==> src/rtl/hmmm_pkg.sv <==
// Shared types and default widths for the hmmm processor memory.
package hmmm_pkg;

   typedef enum logic {
      MS_LOAD = 1'b0,
      MS_RUN  = 1'b1
   } mem_state_t;

   localparam int HMMM_ADDR_WIDTH  = 8;
   localparam int HMMM_INSTR_WIDTH = 15;
   localparam int HMMM_DATA_WIDTH  = 8;

endpackage

==> src/rtl/hmmm_memory_mem_array.sv <==
// Word store: one synchronous write port, one asynchronous read port, no reset on contents.
module mem_array #(
   parameter int ADDR_WIDTH = 8,
   parameter int WIDTH      = 15
) (
   input  logic                  clk,
   input  logic                  we,
   input  logic [ADDR_WIDTH-1:0] wa,
   input  logic [WIDTH-1:0]      wd,
   input  logic [ADDR_WIDTH-1:0] ra,
   output logic [WIDTH-1:0]      rd
);

   localparam int DEPTH = 2 ** ADDR_WIDTH;

   logic [WIDTH-1:0] mem_q [DEPTH];

   always_ff @(posedge clk) begin
      if (we) begin
         mem_q[wa] <= wd;
      end
   end

   assign rd = mem_q[ra];

endmodule

==> src/rtl/hmmm_memory.sv <==
// Unified instruction/data memory with a boot-loader fill port; holds the core until loading ends.
module hmmm_memory
   import hmmm_pkg::*;
#(
   parameter int ADDR_WIDTH  = HMMM_ADDR_WIDTH,
   parameter int INSTR_WIDTH = HMMM_INSTR_WIDTH,
   parameter int DATA_WIDTH  = HMMM_DATA_WIDTH
) (
   input  logic                   clk,
   input  logic                   reset,
   input  logic                   MemWrite,
   input  logic [ADDR_WIDTH-1:0]  adr,
   input  logic [DATA_WIDTH-1:0]  WriteData,
   output logic [INSTR_WIDTH-1:0] ReadData,
   input  logic                   load_valid,
   input  logic [INSTR_WIDTH-1:0] load_data,
   input  logic                   load_last,
   output logic                   load_ready,
   input  logic                   load_start,
   output logic                   cpu_hold,
   output logic                   load_full
);

   mem_state_t            state_q, state_d;
   logic [ADDR_WIDTH-1:0] ptr_q, ptr_d;
   logic                  full_q, full_d;

   logic                   xfer;
   logic                   core_we;
   logic                   we;
   logic [ADDR_WIDTH-1:0]  wa;
   logic [INSTR_WIDTH-1:0] wd;
   logic [INSTR_WIDTH-1:0] rd;

   always_ff @(posedge clk or posedge reset) begin
      if (reset) begin
         state_q <= MS_LOAD;
         ptr_q   <= '0;
         full_q  <= 1'b0;
      end else begin
         state_q <= state_d;
         ptr_q   <= ptr_d;
         full_q  <= full_d;
      end
   end

   always_comb begin
      state_d = state_q;
      ptr_d   = ptr_q;
      full_d  = full_q;
      xfer    = 1'b0;
      core_we = 1'b0;
      unique case (state_q)
         MS_LOAD: begin
            xfer = load_valid;
            if (load_valid) begin
               ptr_d = ptr_q + 1'b1;
               if (load_last) begin
                  state_d = MS_RUN;
               end else if (ptr_q == '1) begin
                  // Ran out of address space without a terminating word.
                  state_d = MS_RUN;
                  full_d  = 1'b1;
               end
            end
         end
         MS_RUN: begin
            core_we = MemWrite;
            if (load_start) begin
               state_d = MS_LOAD;
               ptr_d   = '0;
               full_d  = 1'b0;
            end
         end
         default: begin
            state_d = MS_LOAD;
         end
      endcase
   end

   // States are exclusive, so at most one of loader/core drives the write port.
   assign we = xfer | core_we;
   assign wa = xfer ? ptr_q : adr;
   assign wd = xfer ? load_data : {{(INSTR_WIDTH-DATA_WIDTH){1'b0}}, WriteData};

   mem_array #(
      .ADDR_WIDTH(ADDR_WIDTH),
      .WIDTH     (INSTR_WIDTH)
   ) u_mem_array (
      .clk(clk),
      .we (we),
      .wa (wa),
      .wd (wd),
      .ra (adr),
      .rd (rd)
   );

   assign ReadData   = (state_q == MS_RUN) ? rd : '0;
   assign load_ready = (state_q == MS_LOAD);
   assign cpu_hold   = (state_q == MS_LOAD);
   assign load_full  = full_q;

endmodule

==> config.mk <==
export PLATFORM = ihp-sg13g2
export DESIGN_NAME = hmmm_memory
export DESIGN_NICKNAME = d
export VERILOG_FILES = /design/src/rtl/hmmm_pkg.sv /design/src/rtl/hmmm_memory_mem_array.sv /design/src/rtl/hmmm_memory.sv
export SDC_FILE = /design/constraint.sdc
export NUM_CORES = 2
export LEC_CHECK = 0
export BUFFER_PORTS_ARGS = -buffer_cell sg13g2_buf_4
export CAP_MARGIN = 20
export CORE_AREA = 18 18 1198 1201
export DETAILED_ROUTE_END_ITERATION = 8
export DIE_AREA = 0 0 1216 1219
export PLACE_DENSITY = 0.46
export SYNTH_ARGS = -nofsm -noshare
export SYNTH_HDL_FRONTEND = slang
export SYNTH_SLANG_ARGS = --single-unit
export TNS_END_PERCENT = 50
==> constraint.sdc <==
create_clock -name clk -period 3.05 [get_ports clk]
set_input_delay 0.4575 -clock clk [delete_from_list [all_inputs] [get_ports clk]]
set_output_delay 0.4575 -clock clk [all_outputs]
set_load 0.05 [all_outputs]
# Word-level counts from Yosys, hierarchy flattened
# Memories as Yosys holds them, arrays and structs flattened.
# Cells that the tools add are included.
[word_totals] register_bits=10 ramBits=3840 input_bits=37 out_inout_bits=18 mem_count=1
[memory_table] name="u_mem_array.mem_q" words=256 word_bits=15 read_ports=1 rd_clocked_by_memory_dff=0 write_ports=1 line="hmmm_memory_mem_array.sv:16" rtl="logic [WIDTH-1:0] mem_q [DEPTH];"
[op_classes] addsub=1 eq_ne=5 mux=20 bitwise=2 reduce_logical=2
[op_table] operator="$mux W15" n=2
[op_table] operator="$mux W8" n=3
[op_table] operator="$pmux W8 S2" n=1
[op_table] operator="$mux W1" n=12
[op_table] operator="$add A8 B1 Y8 const B" n=1
[op_table] operator="$eq A8 B8 Y1 const B" n=1
[op_table] operator="$ne A2 B2 Y1 const B" n=3
[op_table] operator="$pmux W1 S2" n=2
[op_table] operator="$reduce_and A4 Y1" n=1
[op_table] operator="$ne A2 B1 Y1 const B" n=1
[op_table] operator="$reduce_and A2 Y1" n=1
[op_table] operator="$not A1 Y1" n=1
[op_table] operator="$or A1 B1 Y1" n=1

# Longest topological paths before layout
[logic_depth] word_depth=5 mapped_depth=15

# By module
# Synthesis repeated with hierarchy kept, for this count alone.
[unflattened] cells_unflattened=11494 area_unflattened_um2=333164.2
[by_module_without_submodules] mod="mem_array" n_inst=1 cells_each=11393 area_each_um2=331736.2 seq_area_each_um2=188117.0
[by_module_without_submodules] mod="hmmm_memory" n_inst=1 cells_each=101 area_each_um2=1427.9 seq_area_each_um2=489.9

# Worst setup path after synthesis
# No wires, ideal clock.
[synth_timing] path_type="input -> output" startpoint="input adr[2]" endpoint="output ReadData[9]" arrival_ns=1.925 required_time_ns=2.592 setup_slack_ns=0.667 stages=10 path_cell_list="buf_16 > buf_16 > buf_8 > buf_8 > mux4_1 > nand3b_1 > nand4_1 > o21ai_1 > nand4_1 > a221oi_1"
[synth_between] elab_chain_len=2
[synth_rtl] element="from (decl)" line="hmmm_memory.sv:12" rtl="input logic [ADDR_WIDTH-1:0] adr,"
[synth_rtl] element="$mem_v2 Z256 W15"
[synth_rtl] element="$mux W15" line="hmmm_memory.sv:98" rtl="assign ReadData = (state_q == MS_RUN) ? rd : '0;"
[synth_rtl] element="to (decl)" line="hmmm_memory.sv:14" rtl="output logic [INSTR_WIDTH-1:0] ReadData,"
# No other way between the ends.

# Worst setup path in the final report
[layout_timing] startpoint="input adr[0]" endpoint="output ReadData[4]"
# Same word-level chain as after synthesis.

==> flow_summary.toml <==
[status]
status = "finished with violations"
violations = "max-fanout violations, negative setup slack"

[die]
pin_count = 55
die_area_um2 = 1480000
core_um2 = 1390000
rows = 312
die_w_um = 1220
die_y_um = 1220
taps = 0
start_util_pct = 25.0

[synthesis]
seq_area_frac_synth_pct = 54.3
synth_most_common_cell = "o21ai_1"
synth_ff_type = "dfrbpq_1"
synthTopCellsByCount = "4014 x o21ai_1, 3850 x dfrbpq_1, 3744 x nand2_1"
syn-cell-area_um2 = 347000
ys_warn_count = 1
synth_area_leader_cell = "dfrbpq_1"
postSynthCellCount = 16000
synth_seq_cells = 3850
syn_area_per_cell_um2 = 21.6
yosys-top-cells-area = "dfrbpq_1 54%, mux4_1 11%, o21ai_1 10%"
synth_top_area_share_pct = 54.3
synth_cell_types = 41

[pwr]
ir_drop_uv = 14600
leakagePower_uw = 63.9
power_density_nw_per_um2 = 329
p_total_uw = 135000

[global_routing]
grt_pass1_vias = 136000
grt-ovfl-total = 0
grt_pass1_wl_um = 1220000
antenna_found_initial = 33
grt_max_degree = 17
track_usage_pct = 7.50

[drt]
ant_nets = 0
wl_metal3_um = 431000
wl_um = 893000
drc = 0
vias_per_cell = 6.04
wl_metal4_um = 19700
wl_metal2_um = 440000
drtIter0Drc = 6969
vias = 134000
wl_per_cell_um = 40.2
drt_first_pass_iters = 5

[clock_network]
clk_latency_ns = 0.58
h-tree-depth = 7
numCtsBuffers = 679
cts_sinks = 3850
root_buffer = "buf_16"
cts_tree = "done"
clk_pin_slew_ns = 0.03
cts_buffer_depth = 5

[critical_path]
cp_common_cell = "buf_16"
start_kind = "input pin"
path_max_fanout = 8
crit_family = "buffers and inverters"
slowest_stage = "a221oi_1"
crit_buf_inv = 10
cp.arrival_ns = 3.51
max_stage_delay_ns = 0.91
crit_type = "input pin to output pin"
critPathCaptureType = "output pin"
crit_chain = "buf_16 > buf_16 > buf_4 > inv_4 > buf_1 > buf_4 > buf_2 > mux2_1 > nor2_1 > nor3_1 > a21oi_2 > buf_8 > nor2_2 > o21ai_1 > a221oi_1 > buf_8 > buf_16"
critPathRequiredTime_ns = 2.59

[placed_design]
place_congestion = 0.462
numPortBuffers = 54
dp_slack_ns = -2.53
hpwl_um = 701000
place_inst = 21400

[timing]
fanout_violations = 5
worst_slew_pin_slew_ns = 1.14
slew_viol_final = 0
max_freq_mhz = 252
final-hold-violation-count = 0
relSlewSlack_pct = 54.6
grt_setup_unrepaired = "yes"
worst_slack_ns = -0.922
finalCritPeriodShare_pct = 130
period_needed_ns = 3.97
skew_ns = 0.0250
finalSetupTns_ns = -8.81
finalSetupViolCount = 15

[cells_and_area]
syn2layout_area_growth_pct = 18.1
final_nets = 22200
stdcell_count = 22200
drive_above_1_share_pct = 14.1

[hold_path]
hold_class = "input pin to flop"

[flow_run]
cap_violations = 0
final timing paths:
path                            slack [ns]                                  end                                from  depth (start not counted)
worst max-delay path                 -0.92                          ReadData[4]                              adr[0]                         17
worst min-delay path                  0.26   u_mem_array.mem_q[30][5]$_DFFE_PP_                        WriteData[5]                          4
worst max register to register        0.20  u_mem_array.mem_q[221][5]$_DFFE_PP_                   state_q$_DFF_PP0_                         12
worst min register to register        0.28   u_mem_array.mem_q[62][8]$_DFFE_PP_  u_mem_array.mem_q[62][8]$_DFFE_PP_                          2
max in group asynchronous             2.43                 ptr_q[5]$_DFFE_PP0P_                               reset                          3
min in group asynchronous             0.30                    state_q$_DFF_PP0_                               reset                          2
layout make-up:
| cell class | instances | area, um^2 |
|---|---|---|
| fill | 90400 | 981000 |
| clock inverter | 2 | 12.7 |
| antenna | 11 | 59.9 |
| multi-input combinational | 10200 | 119000 |
| sequential | 3850 | 189000 |
| inverter | 23 | 152 |
| tie | 3840 | 27900 |
| timing repair buffer | 3516 | 42400 |
| clock buffer | 710 | 32200 |
where the power goes:
group	internal (uW)	switching, uW
combinational	4330	5480
sequential	72900	1110
clock	33900	17100
total	111000	23700
worst min-delay path: cells and delay by family:
kind	cells	cell delay (ns)
buffers and inverters	2	0.17
AOI/OAI and AO/OA	2	0.16
cell usage in the layout (no fill, tap or decap), drive strengths merged, types with 6 or more instances in the layout:
| cell | Yosys | routed |
|---|---|---|
| a21o | 8 | 8 |
| a21oi | 94 | 94 |
| a221oi | 100 | 100 |
| a22oi | 84 | 84 |
| and2 | 54 | 54 |
| antennanp | 0 | 11 |
| buf | 1938 | 4221 |
| dfrbpq | 3850 | 3850 |
| inv | 23 | 25 |
| mux2 | 229 | 229 |
| mux4 | 985 | 985 |
| nand2 | 4236 | 4236 |
| nand2b | 125 | 125 |
| nand3 | 66 | 66 |
| nand4 | 37 | 37 |
| nor2 | 129 | 129 |
| nor2b | 21 | 21 |
| nor3 | 25 | 25 |
| nor4 | 6 | 6 |
| o21ai | 4014 | 4014 |
| tiehi | 1 | 3840 |
cells by family (layout without fill, tap and decap cells):
kind of cell	count (synthesis)	after routing	share of synthesized area, %
buffers and inverters	1961	4251	11.6
AO/OA/AOI/OAI	4300	4300	11.5
AND/OR/NAND/NOR	4715	4715	10.6
XOR/XNOR	7	7	0.0293
multiplexers	1214	1214	12.0
other	1	3851	0.00209
flip-flops	3850	3850	54.3
what timing repair did:
| item | 4_1_cts | 5_1_grt |
|---|---|---|
| gates resized for setup | 278 | 58 |
| setup endpoints to repair | 40 | 15 |
| hold buffers | 5 | 0 |
| hold endpoints to repair | 7 | 0 |
| pin swaps | 79 | 45 |
| setup buffers | 44 | 30 |
flip-flops by register name (all words and copies together), names as in the netlist:
register	flops
load_full	1
state_q	1
u_mem_array.mem_q	3840
ptr_q	8
metrics by stage:
step | instance area, um^2 | utilization [%] | hold slack [ns]
after CTS | 409000 | 29.4 | 0.00125
final | 410000 | 29.5 | 0.255
after global placement | 374000 | 26.9 | 0.269
after floorplan | 375000 | - | 0.260
after detailed placement | 374000 | 26.9 | 0.273
after global routing | 410000 | 29.5 | 0.0275
layer usage:
metal / vias to the layer above / global-route usage (%) / part of all wire, %
Metal5: - / 0.0209 / 0.14
Metal4: 35 / 0.0710 / 2.2
Metal3: 2067 / 13.5 / 48
Metal2: 63800 / 16.7 / 49
Metal1: 68200 / - / -
No activity file was read; power rests on OpenSTA's default activity.
